File: src/rtl/hex_display_scanner.sv
// Time-multiplexed hex driver for common-anode 7-segment digits on a shared segment bus.
// A load strobe captures the value. Digits are scanned at SCAN_DIV clocks per slot, with blanking and leading-zero suppression.
module hex_display_scanner #(
  parameter int DIGITS      = 4,
  parameter int SCAN_DIV    = 50000,
  parameter int LZ_SUPPRESS = 1
) (
  input  logic                clock,
  input  logic                reset,
  input  logic [4*DIGITS-1:0] value,
  input  logic                load,
  input  logic [DIGITS-1:0]   blank_mask,
  output logic [6:0]          HEX,
  output logic [DIGITS-1:0]   AN,
  output logic                digit_tick
);

  localparam int PW = (SCAN_DIV > 1) ? $clog2(SCAN_DIV) : 1;
  localparam int IW = (DIGITS > 1) ? $clog2(DIGITS) : 1;
  localparam logic [PW-1:0] CNT_LAST = PW'(SCAN_DIV - 1);
  localparam logic [IW-1:0] IDX_LAST = IW'(DIGITS - 1);
  localparam logic [6:0]    SEG_DARK = 7'b1111111;

  function automatic logic [6:0] seg_encode(input logic [3:0] nib);
    case (nib)
      4'h0: seg_encode = 7'b0000001;
      4'h1: seg_encode = 7'b1001111;
      4'h2: seg_encode = 7'b0010010;
      4'h3: seg_encode = 7'b0000110;
      4'h4: seg_encode = 7'b1001100;
      4'h5: seg_encode = 7'b0100100;
      4'h6: seg_encode = 7'b0100000;
      4'h7: seg_encode = 7'b0001111;
      4'h8: seg_encode = 7'b0000000;
      4'h9: seg_encode = 7'b0000100;
      4'hA: seg_encode = 7'b0001000;
      4'hB: seg_encode = 7'b1100000;
      4'hC: seg_encode = 7'b0110001;
      4'hD: seg_encode = 7'b1000010;
      4'hE: seg_encode = 7'b0110000;
      default: seg_encode = 7'b0111000;
    endcase
  endfunction

  logic [4*DIGITS-1:0] shadow;
  logic [PW-1:0]       cnt;
  logic [IW-1:0]       idx;
  logic                at_last;
  logic                upper_zero;
  logic [3:0]          sel_nib;
  logic                sel_blank;
  logic                sel_zero;
  logic [6:0]          hex_next;
  logic [DIGITS-1:0]   an_next;

  assign at_last    = (cnt == CNT_LAST);
  assign digit_tick = at_last & ~reset;

  // Walk from the top digit down so upper_zero means "this nibble and all above are zero".
  // The idx compare also keeps selection inside 4*DIGITS when DIGITS is not a power of two.
  always_comb begin
    // NOTE: every combinational output gets a default first so no path can infer a latch.
    upper_zero = 1'b1;
    sel_nib    = 4'h0;
    sel_blank  = 1'b0;
    sel_zero   = 1'b0;
    an_next    = '1;
    for (int i = DIGITS - 1; i >= 0; i--) begin
      upper_zero = upper_zero & (shadow[4*i +: 4] == 4'h0);
      if (idx == IW'(i)) begin
        sel_nib    = shadow[4*i +: 4];
        sel_blank  = blank_mask[i];
        sel_zero   = upper_zero && (i != 0);
        an_next[i] = 1'b0;
      end
    end
    hex_next = (sel_blank || ((LZ_SUPPRESS != 0) && sel_zero)) ? SEG_DARK : seg_encode(sel_nib);
  end

  always_ff @(posedge clock or posedge reset) begin
    if (reset) begin
      shadow <= '0;
      cnt    <= '0;
      idx    <= '0;
      HEX    <= SEG_DARK;
      AN     <= '1;
    end else begin
      // NOTE: non-blocking assignments so HEX/AN see the pre-edge idx and shadow.
      if (load) shadow <= value;
      cnt <= at_last ? '0 : cnt + PW'(1);
      if (at_last) idx <= (idx == IDX_LAST) ? '0 : idx + IW'(1);
      HEX <= hex_next;
      AN  <= an_next;
    end
  end

endmodule

File: config.mk
export PLATFORM = asap7
export DESIGN_NAME = hex_display_scanner
export DESIGN_NICKNAME = d
export VERILOG_FILES = /design/src/rtl/hex_display_scanner.sv
export SDC_FILE = /design/constraint.sdc
export NUM_CORES = 1
export LEC_CHECK = 0
export ABC_CLOCK_PERIOD_IN_PS = 774
export BUFFER_PORTS_ARGS = -buffer_cell BUFx2_ASAP7_75t_R
export CORE_MARGIN = 2
export CORE_UTILIZATION = 50
export CORNER = WC
export DETAILED_ROUTE_END_ITERATION = 12
export PLACE_DENSITY = 0.72
export SLEW_MARGIN = 40
export SYNTH_ARGS = -nofsm -noshare
export SYNTH_HDL_FRONTEND = slang
export SYNTH_SLANG_ARGS = --single-unit
File: constraint.sdc
# times in ps, capacitances in fF
create_clock -name clock -period 774 [get_ports clock]
set_clock_uncertainty 5 [all_clocks]
set_input_delay 38.7 -clock clock [delete_from_list [all_inputs] [get_ports clock]]
set_output_delay 38.7 -clock clock [all_outputs]
set_load 0.5 [all_outputs]
File: asap7_excerpts/config.mk
# From asap7/config.mk (excerpt)
# The design's config.mk overrides what is set with ?=.
export DONT_USE_CELLS          = *x1p*_ASAP7* *xp*_ASAP7*
export DONT_USE_CELLS          += SDF* ICG*
export IO_PLACER_H             ?= M4
export IO_PLACER_V             ?= M5
export MIN_ROUTING_LAYER       ?= M2
export MIN_CLK_ROUTING_LAYER   ?= M4
export MAX_ROUTING_LAYER       ?= M7
File: asap7_excerpts/tech.lef
# From asap7/lef/asap7_tech_1x_201209.lef (excerpt)
LAYER M2
  TYPE ROUTING ;
  DIRECTION HORIZONTAL ;
  WIDTH 0.018 ;
  PITCH 0.045 0.036 ;
END M2
LAYER M3
  TYPE ROUTING ;
  DIRECTION VERTICAL ;
  PITCH 0.036 ;
  WIDTH 0.018 ;
END M3
LAYER M4
  TYPE ROUTING ;
  DIRECTION HORIZONTAL ;
  PITCH 0.048 ;
  WIDTH 0.024 ;
END M4
LAYER M5
  TYPE ROUTING ;
  DIRECTION VERTICAL ;
  PITCH 0.048 ;
  WIDTH 0.024 ;
END M5
LAYER M6
  TYPE ROUTING ;
  DIRECTION HORIZONTAL ;
  PITCH 0.064 ;
  WIDTH 0.032 ;
END M6
LAYER M7
  TYPE ROUTING ;
  DIRECTION VERTICAL ;
  PITCH 0.064 ;
  WIDTH 0.032 ;
  TYPE ROUTING ;
  DIRECTION VERTICAL ;
END M7
# From asap7/lef/asap7sc7p5t_28_R_1x_220121a.lef (excerpt)
SITE asap7sc7p5t
  CLASS CORE ;
  SIZE 0.054 BY 0.270 ;
END asap7sc7p5t
File: asap7_excerpts/setRC.tcl
# From asap7/setRC.tcl (excerpt)
# kohm/um and fF/um, for estimates until the routed wires are extracted.
set_layer_rc -layer M2 -resistance 4.62311E-02 -capacitance 1.84542E-01
set_layer_rc -layer M3 -resistance 3.63251E-02 -capacitance 1.53955E-01
set_layer_rc -layer M4 -resistance 2.03083E-02 -capacitance 1.89434E-01
set_layer_rc -layer M5 -resistance 1.93005E-02 -capacitance 1.71593E-01
set_layer_rc -layer M6 -resistance 1.18619E-02 -capacitance 1.76146E-01
set_layer_rc -layer M7 -resistance 1.25311E-02 -capacitance 1.47030E-01
set_wire_rc -signal -resistance 3.23151E-02 -capacitance 1.73323E-01
set_wire_rc -clock -resistance 5.13971E-02 -capacitance 1.44549E-01
File: asap7_excerpts/cells.lib
/* Excerpt of the cell library that the flow read, with its values unchanged. It holds, for a
   selection of cell families, the type with the most instances after synthesis (run 1). It also
   covers part of the worst setup path after synthesis (run 1). Some of that path's arcs have their
   delay table, in full. Of an arc's conditions, only those that set its delay on the path are kept.
   Units and nominal conditions, the same in each file, are given once. Other cells, attributes and
   tables are omitted. */
/* asap7/lib/NLDM/asap7sc7p5t_INVBUF_RVT_SS_nldm_220122.lib.gz */
library (asap7sc7p5t_INVBUF_RVT_SS_nldm_211120) {
  delay_model : table_lookup;
  capacitive_load_unit (1,ff);
  leakage_power_unit : "1pW";
  time_unit : "1ps";
  voltage_unit : "1V";
  input_threshold_pct_fall : 50;
  input_threshold_pct_rise : 50;
  nom_temperature : 100;
  nom_voltage : 0.63;
  output_threshold_pct_fall : 50;
  output_threshold_pct_rise : 50;
  slew_lower_threshold_pct_fall : 10;
  slew_lower_threshold_pct_rise : 10;
  slew_upper_threshold_pct_fall : 90;
  slew_upper_threshold_pct_rise : 90;
  operating_conditions (PVT_0P63V_100C) {
    process : 1;
    temperature : 100;
    voltage : 0.63;
  }
  lu_table_template (delay_template_7x7_x1) {
    variable_1 : input_net_transition;
    variable_2 : total_output_net_capacitance;
  }
  cell (BUFx3_ASAP7_75t_R) {
    area : 0.08748;
    pin (Y) {
      direction : output;
      function : "A";
      timing () {
        related_pin : "A";
        timing_sense : positive_unate;
        timing_type : combinational;
        cell_fall (delay_template_7x7_x1) {
          index_1 ("5, 10, 20, 40, 80, 160, 320");
          index_2 ("1.44, 2.88, 5.76, 11.52, 23.04, 46.08, 92.16");
          values ( \
            "24.8193, 28.1881, 33.8516, 43.8214, 62.7618, 100.097, 174.548", \
            "26.432, 29.8185, 35.4588, 45.4512, 64.3912, 101.754, 176.216", \
            "30.0864, 33.4763, 39.1304, 49.1311, 68.0859, 105.434, 179.877", \
            "37.0392, 40.4033, 46.0787, 56.0753, 74.8951, 112.239, 186.67", \
            "47.6339, 51.3206, 57.2445, 67.4644, 86.3942, 123.388, 197.774", \
            "61.529, 65.5229, 72.0153, 82.5057, 101.724, 138.992, 212.794", \
            "79.2514, 83.8899, 91.0093, 102.165, 121.673, 158.937, 233.361" \
          );
        }
      }
    }
    pin (A) {
      direction : input;
      capacitance : 0.587707;
      rise_capacitance : 0.587656;
      fall_capacitance : 0.587707;
    }
  }
  cell (INVx1_ASAP7_75t_R) {
    area : 0.04374;
    leakage_power () {
      value : 707.158;
    }
    pin (Y) {
      direction : output;
      function : "!A";
    }
    pin (A) {
      direction : input;
      capacitance : 0.578766;
      rise_capacitance : 0.578766;
      fall_capacitance : 0.578112;
    }
  }
}
/* asap7/lib/NLDM/asap7sc7p5t_SEQ_RVT_SS_nldm_220123.lib */
library (asap7sc7p5t_SEQ_RVT_SS_nldm_220123) {
  cell (DFFASRHQNx1_ASAP7_75t_R) {
    area : 0.37908;
    leakage_power () {
      value : 4004.39;
    }
    pin (QN) {
      direction : output;
      function : "IQN";
    }
    pin (CLK) {
      direction : input;
      capacitance : 0.433982;
      rise_capacitance : 0.433982;
      fall_capacitance : 0.433396;
    }
    pin (D) {
      direction : input;
      capacitance : 0.527811;
      rise_capacitance : 0.527811;
      fall_capacitance : 0.521693;
    }
    pin (RESETN) {
      direction : input;
      capacitance : 0.704025;
      rise_capacitance : 0.704025;
      fall_capacitance : 0.701066;
    }
    pin (SETN) {
      direction : input;
      capacitance : 1.02641;
      rise_capacitance : 1.02641;
      fall_capacitance : 1.0259;
    }
    ff (IQN,IQNN) {
      clear : "!SETN";
      clocked_on : "CLK";
      next_state : "!D";
      preset : "!RESETN";
    }
  }
}
/* asap7/lib/NLDM/asap7sc7p5t_SIMPLE_RVT_SS_nldm_211120.lib.gz */
library (asap7sc7p5t_SIMPLE_RVT_SS_nldm_211120) {
  lu_table_template (delay_template_7x7_x1) {
    variable_1 : input_net_transition;
    variable_2 : total_output_net_capacitance;
  }
  cell (NAND2x1_ASAP7_75t_R) {
    area : 0.08748;
    leakage_power () {
      value : 1019.9;
    }
    pin (Y) {
      direction : output;
      function : "(!A) + (!B)";
    }
    pin (A) {
      direction : input;
      capacitance : 0.924899;
      rise_capacitance : 0.924899;
      fall_capacitance : 0.89242;
    }
    pin (B) {
      direction : input;
      capacitance : 0.924444;
      rise_capacitance : 0.924352;
      fall_capacitance : 0.924444;
    }
  }
  cell (OR4x1_ASAP7_75t_R) {
    area : 0.10206;
    pin (Y) {
      direction : output;
      function : "(A) + (B) + (C) + (D)";
      timing () {
        related_pin : "D";
        timing_sense : positive_unate;
        timing_type : combinational;
        cell_fall (delay_template_7x7_x1) {
          index_1 ("5, 10, 20, 40, 80, 160, 320");
          index_2 ("0.72, 1.44, 2.88, 5.76, 11.52, 23.04, 46.08");
          values ( \
            "56.8821, 63.1783, 73.3117, 90.016, 119.582, 175.923, 287.422", \
            "57.9101, 64.2198, 74.318, 91.0416, 120.609, 176.954, 288.462", \
            "59.705, 66.0229, 76.118, 92.8381, 122.403, 178.752, 290.258", \
            "62.8918, 69.2171, 79.3043, 96.0238, 125.631, 181.93, 293.455", \
            "68.3739, 74.7798, 84.9038, 101.72, 131.353, 187.615, 299.114", \
            "75.2236, 81.9544, 92.5313, 109.861, 140.027, 196.596, 308.073", \
            "85.4376, 92.6479, 103.887, 121.816, 152.666, 209.758, 321.758" \
          );
        }
      }
    }
    pin (A) {
      direction : input;
      capacitance : 0.553988;
      rise_capacitance : 0.553988;
      fall_capacitance : 0.55117;
    }
    pin (B) {
      direction : input;
      capacitance : 0.50988;
      rise_capacitance : 0.503481;
      fall_capacitance : 0.50988;
    }
    pin (C) {
      direction : input;
      capacitance : 0.505853;
      rise_capacitance : 0.497947;
      fall_capacitance : 0.505853;
    }
    pin (D) {
      direction : input;
      capacitance : 0.524946;
      rise_capacitance : 0.515291;
      fall_capacitance : 0.524946;
    }
  }
  cell (XOR2x2_ASAP7_75t_R) {
    area : 0.16038;
    pin (Y) {
      direction : output;
      function : "(A * !B) + (!A * B)";
      timing () {
        related_pin : "B";
        timing_sense : negative_unate;
        timing_type : combinational;
        when : "A";
        cell_rise (delay_template_7x7_x1) {
          index_1 ("5, 10, 20, 40, 80, 160, 320");
          index_2 ("1.44, 2.88, 5.76, 11.52, 23.04, 46.08, 92.16");
          values ( \
            "48.0497, 54.0224, 64.3337, 83.3886, 120.534, 194.388, 341.919", \
            "49.7618, 55.7399, 66.0487, 85.1053, 122.241, 196.098, 343.629", \
            "53.2917, 59.2748, 69.5745, 88.6406, 125.774, 199.636, 347.158", \
            "59.9333, 65.8999, 76.2168, 95.2754, 132.416, 206.286, 353.81", \
            "69.838, 75.7896, 86.1243, 105.15, 142.285, 216.159, 363.678", \
            "83.8464, 89.8655, 100.182, 119.226, 156.364, 230.307, 377.755", \
            "102.934, 108.948, 119.326, 138.453, 175.631, 249.431, 397.015" \
          );
        }
      }
    }
    pin (A) {
      direction : input;
      capacitance : 0.847255;
      rise_capacitance : 0.783507;
      fall_capacitance : 0.847255;
    }
    pin (B) {
      direction : input;
      capacitance : 0.901156;
      rise_capacitance : 0.901156;
      fall_capacitance : 0.893152;
    }
  }
}
## Use of the excerpt's cells after synthesis (run 1)

Instances and area:

| cell type | count | area (um2) |
|---|---|---|
| DFFASRHQNx1 | 45 | 17.059 |
| NAND2x1 | 29 | 2.537 |
| INVx1 | 20 | 0.875 |
| XOR2x2 | 7 | 1.123 |
| OR4x1 | 4 | 0.408 |
| BUFx3 | 1 | 0.087 |
| other types (23) | 117 | 13.020 |
| all cells | 223 | 35.109 |

## Worst setup path after synthesis (run 1), arc by arc

OpenSTA, ideal clock, no wires.

| start of the path | value |
|---|---|
| kind | reg-to-reg |
| launch clock arrival | 0.0 ps |

Arc by arc:

| cell type | timing arc | edge in and out | input slew (ps) | fanout | load capacitance (fF) | cell delay (ps) |
|---|---|---|---|---|---|---|
| DFFASRHQNx1 | CLK to QN | rise to fall | 0.0 | 5 | 3.42 | 105.9 |
| OR5x1 | A to Y | fall to fall | 65.1 | 1 | 0.59 | 69.8 |
| BUFx3 | A to Y | fall to fall | 25.1 | 8 | 4.70 | 38.8 |
| OR3x1 | A to Y | fall to fall | 23.2 | 4 | 2.80 | 58.2 |
| OR4x1 | D to Y | fall to fall | 39.1 | 1 | 0.89 | 64.3 |
| XOR2x2 | B to Y | fall to rise | 25.3 | 1 | 0.91 | 52.9 |
| AND2x4 | B to Y | rise to rise | 16.5 | 1 | 0.53 | 26.0 |

| end of the path | value |
|---|---|
| arrival | 415.8 ps |
| required time | 735.7 ps |
| setup slack | 319.9 ps |

==> reports/summary.txt, run 1 <==
Outcome: finished clean
Slowest-stage cell, CP: DFFASRHQNx1
Clock Sinks: 45
Worst Path Max Fanout: 12
Gate Count Post-Synth: 223
Vias in the first global route: 2,268
Slew Viols, Final: 0
Pleak: 425 nW
Core Area: 67.4 sq um
RR Endpoint: HEX[3]
Share of the yosys chip area belonging to registers: 48.6%
Flops & latches, synth: 45
DP HPWL: 447 um
Initial cell density of the core: 52.1%
Count of final hold-check violations: 0
Die Wd: 12.4 um
WL/cell: 1.46 um
Largest net degree at the start of global routing: 26
First-pass GRT wire length: 1020 um
Drt first pass iters: 2
Remaining antenna violation count after routing: 0
Final Non-Filler Cells: 404
Num rows: 30
WL final: 591 um
Post-place setup slack: 219 ps
Fill cell count: 345
Critical R2R Launch: idx[0]
Most frequent cells in the layout: BUFx2, DFFASRHQNx1, TIEHIx1
Die Ht: 12.4 um
Least-Margin Pin Slew: 184 ps
Nets: 366
WP depth: 5
Crit path buffers/inverters: 1
Part of the cycle the worst path needs: 68.5%
Clk slew on worst S/H paths: 67 ps
Final worst slack: 244 ps
Gr usage total: 4.93%
Skew-Pair Late Insertion Delay: 85 ps
Yosys warning total: 1
Vias/cell: 5.78
DRC viols: 0
Total negative setup slack: 0 ps
Async S/R FF share, synth: 100%
Clock Root Buffer: BUFx2
RSZ-0062 raised after global routing: false
Max Clock Freq: 1890 MHz
Relative slew slack: 42.6%
R2R setup slack: 244 ps
Placed cell count: 356
Critical Path Sink: HEX[3]
Setup bufs post-CTS: 0
Post-layout util: 66.4%
Kind of end point of the critical path: register
I/O pin cnt: 35
Initial DRC count: 99
Area occupied by registers: 17.1 sq um
Synth unique cells: 29
Multi-input logic area: 16.5 sq um
Critical Path Max Stage Delay: 167 ps
CTS Buffer Depth: 2
PortBufs: 34
Crit path cell chain: INVx1 > OA211x2 > AOI21x1 > AND2x2 > AO221x1
TritonCTS clock tree: done
Min-Delay Path Class: primary input to register
Synth-to-Final Area Change: 27.4%
Number of buffers created by CTS: 5
Remaining Overflow, GRT: 0
DIE AREA: 153 sq um
Placer Congestion: 0.573
WP data arrival: 583 ps
Max cap viols: 0
Worst VDD drop: 0.636 mV
Synth Flop Type: DFFASRHQNx1
Synth Area per Inst: 0.157 sq um
Layout cell share with drive strength beyond 1: 45.3%
Post-Syn Area: 35.1 sq um
Setup-failing EPs final: 0
Commonest non-fill, non-tap cell in the layout: BUFx2
Min Tclk post-route: 530 ps
Hold Slack: 3.25 ps
H-tree lvl count: 2
Worst R2R Path Depth: 5
DR vias: 2,337
Crit path launch: idx[0]
Top cell family by delay on the critical path: compound AO/OA/AOI/OAI gates
Setup Crit Path Kind: register to register
PD cells: 2040 mW/mm^2
Worst Path Required: 827 ps
ANT cells: 0
Crit start category: register
[state kept, by name, summed over array words and instances (netlist names)]
name    flops
AN          4
HEX         7
cnt        16
idx         2
shadow     16
[tightest hold or removal path, cell delays in order]
cell     delay [ps]
BUFx2            24
INVx2            24
NAND2x1          18
OA21x2           25
[worst min path at each step]
stage                     startpoint    endpoint  slack [ps]  cells after the start
after global routing            load   shadow[1]         0.8                      4
after floorplan             value[0]   shadow[0]          49                      1
after detailed placement   value[15]  shadow[15]          74                      2
final                           load   shadow[1]           3                      4
after global placement      value[5]   shadow[5]          73                      2
after CTS                       load   shadow[1]           2                      4
[logic make-up after synthesis]
kind of cell | Yosys count | synth area share, %
XOR/XNOR | 12 | 5.48
flip-flops | 45 | 48.6
buffers and inverters | 28 | 4.32
adder cells (fa/ha/maj) | 1 | 0.374
AND/OR/NAND/NOR | 81 | 20.9
AO/OA/AOI/OAI | 55 | 20.2
other | 1 | 0.125
[cells in the mapped netlist (2+ instances only)]
library cell / number / area share [%]
DFFASRHQNx1: 45 / 49
NAND2x1: 29 / 7.2
INVx1: 20 / 2.5
AND2x2: 18 / 4.5
OA21x2: 18 / 5.2
AO21x1: 9 / 2.2
OR3x1: 9 / 2.2
OR2x2: 8 / 2.0
AO221x1: 7 / 2.9
XOR2x2: 7 / 3.2
AO211x2: 6 / 4.0
BUFx2: 6 / 1.2
XNOR2x2: 5 / 2.3
AND3x1: 4 / 1.0
AND4x1: 4 / 1.2
AOI211x1: 4 / 2.0
OA211x2: 4 / 1.3
OAI21x1: 4 / 1.3
OR4x1: 4 / 1.2
AOI22x1: 2 / 0.83
OR5x1: 2 / 0.66
[metal layers]
metal / routed length, um / track usage, %
M2: 232 / 10.7
M3: 279 / 9.60
M4: 56 / 2.17
M5: 22 / 1.66
M6: 0 / 0
M7: 0 / 0
[cell type report]
cell class	instances	area share, %
inverters	20	2.05
well taps	60	3.91
clock inverters	3	0.587
multi-input cells	149	36.9
tie cells	45	4.40
flip-flops and latches	45	38.1
repair buffers	77	13.2
clock buffers	5	0.815
[per-stage QoR]
step	total power [mW]	area, sq um
3_3_place_gp	0.0636	40.7
2_1_floorplan	0.0598	37.0
3_5_place_dp	0.0640	41.0
5_1_grt	0.0946	44.7
4_1_cts	0.0912	44.3
6_report	0.0911	44.7
[power breakdown]
| group | switching [mW] | total, mW | internal, mW |
|---|---|---|---|
| sequential | 0.00202 | 0.0451 | 0.0429 |
| combinational | 0.00900 | 0.0206 | 0.0112 |
| clock | 0.0185 | 0.0255 | 0.00701 |
[what timing repair did]
| item | 4_1_cts | 5_1_grt |
|---|---|---|
| hold buffers | 36 | 2 |
| hold endpoints to repair | 29 | 7 |
| setup endpoints to repair | 0 | 0 |
| gates resized for setup | 0 | 0 |
Power figures use the tool's default switching activity.
==> run 2: changes to the inputs <==
Settings changed: ABC_AREA from default to 1, ABC_CLOCK_PERIOD_IN_PS 774 to 540.
Clock period 774 ps to 540 ps, I/O delays scaled along.
==> run 2 against run 1 <==
  * Sequential power up 41%
  * Fmax grew 6.1%
  * Wire length is 12% higher
  * Critical path type unchanged
  * Critical endpoint unchanged
==> reports/summary.txt, run 2 <==
First-pass GRT wire length: 1150 um (was 1020 um)
Post-synth top area cell: DFFASRHQNx1 (unchanged)
Setup-failing EPs final: 0 (unchanged)
Clock Sinks: 45 (unchanged)
Worst Path Required: 590 ps (was 827 ps)
Count of final hold-check violations: 0 (unchanged)
RSZ-0062 raised after global routing: false (unchanged)
Pleak: 461 nW (was 425 nW)
Max cap viols: 0 (unchanged)
PD cells: 2790 mW/mm^2 (was 2040 mW/mm^2)
Flops & latches, synth: 45 (unchanged)
Clock Root Buffer: BUFx2 (unchanged)
Yosys top cell area share: 45.2% (was 48.6%)
I/O pin cnt: 35 (unchanged)
H-tree lvl count: 2 (unchanged)
Critical R2R Launch: idx[1] (was idx[0])
PortBufs: 34 (unchanged)
CTS Buffer Depth: 2 (unchanged)
Min Tclk post-route: 500 ps (was 530 ps)
Gate Count Post-Synth: 264 (was 223)
Initial cell density of the core: 52.5% (was 52.1%)
Skew-Pair Late Insertion Delay: 82 ps (was 85 ps)
TritonCTS clock tree: done (unchanged)
Setup Crit Path Kind: register to register (unchanged)
Main area contributors after synthesis: DFFASRHQNx1, NOR2x1, OAI21x1, NAND2x1, AO21x1 (was DFFASRHQNx1, NAND2x1, OA21x2, AND2x2, AO211x2)
Placer Congestion: 0.571 (was 0.573)
Multi-input logic area: 17.8 sq um (was 16.5 sq um)
Layout cell share with drive strength beyond 1: 32.5% (was 45.3%)
Async S/R FF share, synth: 100% (unchanged)
Share of the yosys chip area belonging to registers: 45.2% (was 48.6%)
Worst VDD drop: 1.09 mV (was 0.636 mV)
Crit start category: register (unchanged)
Commonest non-fill, non-tap cell in the layout: BUFx2 (unchanged)
Largest registers: cnt: 16 flops, shadow: 16 flops, HEX: 7 flops (unchanged)
Worst R2R Path Depth: 8 (was 5)
Total negative setup slack: 0 ps (unchanged)
Remaining Overflow, GRT: 0 (unchanged)
Slew Viols, Final: 0 (unchanged)
DP HPWL: 515 um (was 447 um)
ANT cells: 0 (unchanged)
Kind of end point of the critical path: register (unchanged)
Least-Margin Pin Slew: 158 ps (was 184 ps)
Hold path startpoint: value[10] (was load)
Worst Path Max Fanout: 7 (was 12)
Vias in the first global route: 2,471 (was 2,268)
Synth Area per Inst: 0.143 sq um (was 0.157 sq um)
Compound-Gate Fraction of Synth Area: 18.2% (was 20.2%)
Fill cell count: 373 (was 345)
Largest net degree at the start of global routing: 25 (was 26)
Most frequent cells in the layout: BUFx2, DFFASRHQNx1, TIEHIx1 (unchanged)
Core Area: 71.9 sq um (was 67.4 sq um)
Gr usage total: 5.25% (was 4.93%)
DR vias: 2,584 (was 2,337)
Most numerous cell in the Yosys netlist: DFFASRHQNx1 (unchanged)
Die Wd: 12.7 um (was 12.4 um)
Relative slew slack: 50.7% (was 42.6%)
Remaining antenna violation count after routing: 0 (unchanged)
Max Clock Freq: 2000 MHz (was 1890 MHz)
Largest family of logic cells by synthesized area: simple AND/OR/NAND/NOR gates (unchanged)
Outcome: finished clean (unchanged)
Post-synthesis xor/xnor area fraction: 3.83% (was 5.48%)
Drt first pass iters: 2 (unchanged)
Nets: 414 (was 366)
Die Ht: 12.7 um (was 12.4 um)
Simple-gate share of the synthesized area: 25.2% (was 20.9%)
Part of the cycle the worst path needs: 92.5% (was 68.5%)
WL final: 661 um (was 591 um)
Initial DRC count: 72 (was 99)
Synth Flop Type: DFFASRHQNx1 (unchanged)
WP data arrival: 549 ps (was 583 ps)
Area occupied by registers: 17.1 sq um (unchanged)
Hold path depth: 4 (unchanged)
WL/cell: 1.46 um (about the same)
Num rows: 31 (was 30)
Hold Slack: 8.35 ps (was 3.25 ps)
DRC viols: 0 (unchanged)
Vias/cell: 5.70 (was 5.78)
DIE AREA: 161 sq um (was 153 sq um)
Synth-to-Final Area Change: 26.5% (was 27.4%)
Min-Delay Path Class: primary input to register (unchanged)
Most frequent cells after synthesis: DFFASRHQNx1, INVx1, NOR2x1, NAND2x1 (was DFFASRHQNx1, NAND2x1, INVx1, AND2x2, OA21x2)
Clk slew on worst S/H paths: 61 ps (was 67 ps)
Yosys warning total: 1 (unchanged)
Crit path launch: idx[1] (was idx[0])
Synth unique cells: 31 (was 29)
Post-Syn Area: 37.7 sq um (was 35.1 sq um)
Number of buffers created by CTS: 5 (unchanged)
Adder-Cell Fraction of Synth Area: 0% (was 0.374%)
## run 2: layout make-up
cell class                      count  share of cell area, %
Inverter                           43                   4.43
Multi-Input combinational cell    169                   37.3
Tie cell                           45                   4.12
Tap cell                           62                   3.79
Clock buffer                        7                   1.28
Sequential cell                    45                   35.7
Timing Repair Buffer               82                   13.3
## run 2: logic make-up (layout without fill, tap and decap cells)
kind of cell,after synthesis,in the layout
other cells,1,45
flops,45,45
compound gates,63,63
xor+xnor,9,9
buf+inv,49,132
simple gates,97,97
## run 2: where the power goes
part | switching, mW | internal (mW) | leakage, nW
clock network | 0.0227 | 0.0137 | 8.96
logic | 0.0182 | 0.0147 | 347
registers | 0.00326 | 0.0600 | 105
total | 0.0442 | 0.0884 | 461
## run 2: worst paths after layout
check / endpoint / slack, ps
worst min-delay path: shadow[10] / 8
max in group asynchronous: shadow[5] / 296
worst max register to register: HEX[3] / 40
min in group asynchronous: HEX[6] / 27
worst max-delay path: HEX[3] / 40
worst min register to register: cnt[0] / 77
## run 2: per-stage QoR
stage	utilization (%)	std cells	total power [mW]	instance area, sq um	worst slack [ps]
after floorplan	-	308	0.0872	39.7	118
after global placement	60.6	402	0.0931	43.6	51.4
after detailed placement	61.2	405	0.0941	44.0	49.1
after CTS	65.9	450	0.133	47.4	41.5
after global routing	66.4	453	0.139	47.7	23.5
final	66.4	453	0.133	47.7	40.4
## run 2: repair_timing
action / in CTS / in global routing
hold endpoints to repair: 37 / 7
hold buffers: 38 / 1
resized for setup: 0 / 0
setup buffers: 0 / 0
## run 2: critical path, cell delays in order, from the launching register on
cell         delay (ps)
DFFASRHQNx1         160
BUFx2                71
NOR2x1               39
AOI22x1              25
NAND2x1              61
NOR2x1               46
NOR2x1               26
NAND2x1              22
NAND2x2              19
## run 2: layer usage
metal,wire (um),part of all wire [%],global-route usage [%]
M7,0,0,0
M6,0,0,0
M5,17,2.6,1.38
M4,58,8.8,2.32
M3,325,49,10.2
M2,260,39,11.7
==> run 3: changes to the inputs <==
Settings changed: RECOVER_POWER from default to 100.
==> run 3 against run 2 <==
  * First-iteration DRC count increased by 1.4%
  * Sequential power is essentially flat
  * Register-to-register slack worse by 6 ps
  * Non-clock buffer count unchanged
  * Critical path type unchanged
  * Worst setup slack worse by 6.2 ps
==> reports/summary.txt, run 3 (synthesized netlist as in run 2, its figures left out) <==
Min-Delay Path Class: primary input to register (unchanged)
Critical Path Max Stage Delay: 160 ps (about the same)
Min Tclk post-route: 506 ps (was 500 ps)
Most frequent cells in the layout: BUFx2, DFFASRHQNx1, TIEHIx1 (unchanged)
Remaining Overflow, GRT: 0 (unchanged)
Num rows: 31 (unchanged)
Worst Path Required: 590 ps (about the same)
Post-cts resize count: 0 (unchanged)
Clk slew on worst S/H paths: 61 ps (about the same)
DIE AREA: 161 sq um (unchanged)
Initial cell density of the core: 52.5% (unchanged)
Placer Congestion: 0.571 (unchanged)
Setup bufs post-CTS: 0 (unchanged)
Top cell family by delay on the critical path: flip-flops (was simple AND/OR/NAND/NOR gates)
M4 wire len: 56 um (was 58 um)
Largest registers: cnt: 16 flops, shadow: 16 flops, HEX: 7 flops (unchanged)
Final worst slack: 34.2 ps (was 40.4 ps)
Largest net degree at the start of global routing: 25 (unchanged)
Worst VDD drop: 1.09 mV (about the same)
First-pass GRT wire length: 1150 um (unchanged)
Fill cell count: 374 (was 373)
Design area: 47.5 sq um (was 47.7 sq um)
Outcome: finished clean (unchanged)
Nets: 414 (unchanged)
PortBufs: 34 (unchanged)
WL final: 661 um (unchanged)
Number of buffers created by CTS: 5 (unchanged)
Die Ht: 12.7 um (unchanged)
Post-place setup slack: 49.1 ps (unchanged)
PD cells: 2800 mW/mm^2 (was 2790 mW/mm^2)
CTS Buffer Depth: 2 (unchanged)
Clock Root Buffer: BUFx2 (unchanged)
Count of final hold-check violations: 0 (unchanged)
RSZ-0062 raised after global routing: false (unchanged)
Least-Margin Pin Slew: 158 ps (about the same)
WL/cell: 1.46 um (unchanged)
Overall Power: 0.133 mW (about the same)
Max Clock Freq: 1980 MHz (was 2000 MHz)
DP HPWL: 515 um (unchanged)
Part of the cycle the worst path needs: 93.7% (was 92.5%)
Clock Sinks: 45 (unchanged)
Crit path buffers/inverters: 2 (was 1)
ANT cells: 0 (unchanged)
Slew Viols, Final: 0 (unchanged)
Crit start category: register (unchanged)
WL M3: 326 um (was 325 um)
M2 Wirelength: 261 um (was 260 um)
Relative slew slack: 50.7% (about the same)
DR vias: 2,587 (was 2,584)
Kind of end point of the critical path: register (unchanged)
Setup-failing EPs final: 0 (unchanged)
Post-Place Cell Area: 44.0 sq um (unchanged)
Commonest non-fill, non-tap cell in the layout: BUFx2 (unchanged)
Synth-to-Final Area Change: 25.8% (was 26.5%)
Most common cell on crit path: OAI21x1 (was NOR2x1)
Worst Path Max Fanout: 7 (unchanged)
Slowest-stage cell, CP: DFFASRHQNx1 (unchanged)
WP data arrival: 556 ps (was 549 ps)
I/O pin cnt: 35 (unchanged)
Drt first pass iters: 2 (unchanged)
Max cap viols: 0 (unchanged)
H-tree lvl count: 2 (unchanged)
Hold Slack: 8.38 ps (was 8.35 ps)
Skew-Pair Late Insertion Delay: 82 ps (about the same)
R2R setup slack: 34 ps (was 40 ps)
Total negative setup slack: 0 ps (unchanged)
Pleak: 453 nW (was 461 nW)
Layout cell share with drive strength beyond 1: 31.7% (was 32.5%)
Core Area: 71.9 sq um (unchanged)
DRC viols: 0 (unchanged)
Gr usage total: 5.25% (unchanged)
Die Wd: 12.7 um (unchanged)
TritonCTS clock tree: done (unchanged)
Initial DRC count: 73 (was 72)
Vias/cell: 5.71 (was 5.70)
Setup Crit Path Kind: register to register (unchanged)
Remaining antenna violation count after routing: 0 (unchanged)
Crit path cell chain: NOR2x2 > INVx1 > OAI21x1 > OAI21x1 > BUFx2 > OR3x1 > NAND2x2 (was BUFx2 > NOR2x1 > AOI22x1 > NAND2x1 > NOR2x1 > NOR2x1 > NAND2x1 > NAND2x2)
Vias in the first global route: 2,471 (unchanged)
## run 3: metal layers
| metal | part of all wire [%] | up-vias | GRT usage (%) |
|---|---|---|---|
| M1 | - | 1044 | - |
| M2 | 39 | 1426 | 11.7 |
| M3 | 49 | 99 | 10.2 |
| M4 | 8.5 | 18 | 2.32 |
| M5 | 2.6 | 0 | 1.38 |
| M6 | 0 | 0 | 0 |
| M7 | 0 | - | 0 |
## run 3: metrics by stage
stage	utilization (%)	std cells
after detailed placement	61.2	405
final	66.0	453
after floorplan	-	308
after CTS	65.9	450
after global placement	60.6	402
after global routing	66.0	453
## run 3: final cells by class
type / count / area (sq um) / area share (%)
clock buffer: 7 / 0.612 / 1.29
inverter: 43 / 2.04 / 4.30
multi-input combinational: 169 / 17.8 / 37.4
sequential: 45 / 17.1 / 35.9
tap: 62 / 1.81 / 3.81
tie: 45 / 1.97 / 4.15
timing repair buffer: 82 / 6.21 / 13.1
## run 3: worst min-delay path, cell delays in order
cell    delay [ps]
BUFx2           23
BUFx2           26
BUFx2           26
AO21x1          28
## run 3: path summary, 6_finish.rpt
path / startpoint / to / depth (start not counted)
max: idx[1] / HEX[2] / 7
min: value[10] / shadow[10] / 4
max reg2reg: idx[1] / HEX[2] / 7
min reg2reg: cnt[0] / cnt[0] / 0
max in group asynchronous: reset / shadow[5] / 8
min in group asynchronous: reset / HEX[6] / 5
## run 3: power breakdown
group | leakage (nW) | internal, mW | switching (mW)
registers | 105 | 0.0600 | 0.00326
clock network | 8.96 | 0.0137 | 0.0227
logic | 340 | 0.0144 | 0.0182
total | 453 | 0.0882 | 0.0442
## run 3: what timing repair did
action / 4_1_cts / 5_1_grt
hold buffers: 38 / 1
setup endpoints to repair: 0 / 0
hold endpoints to repair: 37 / 7
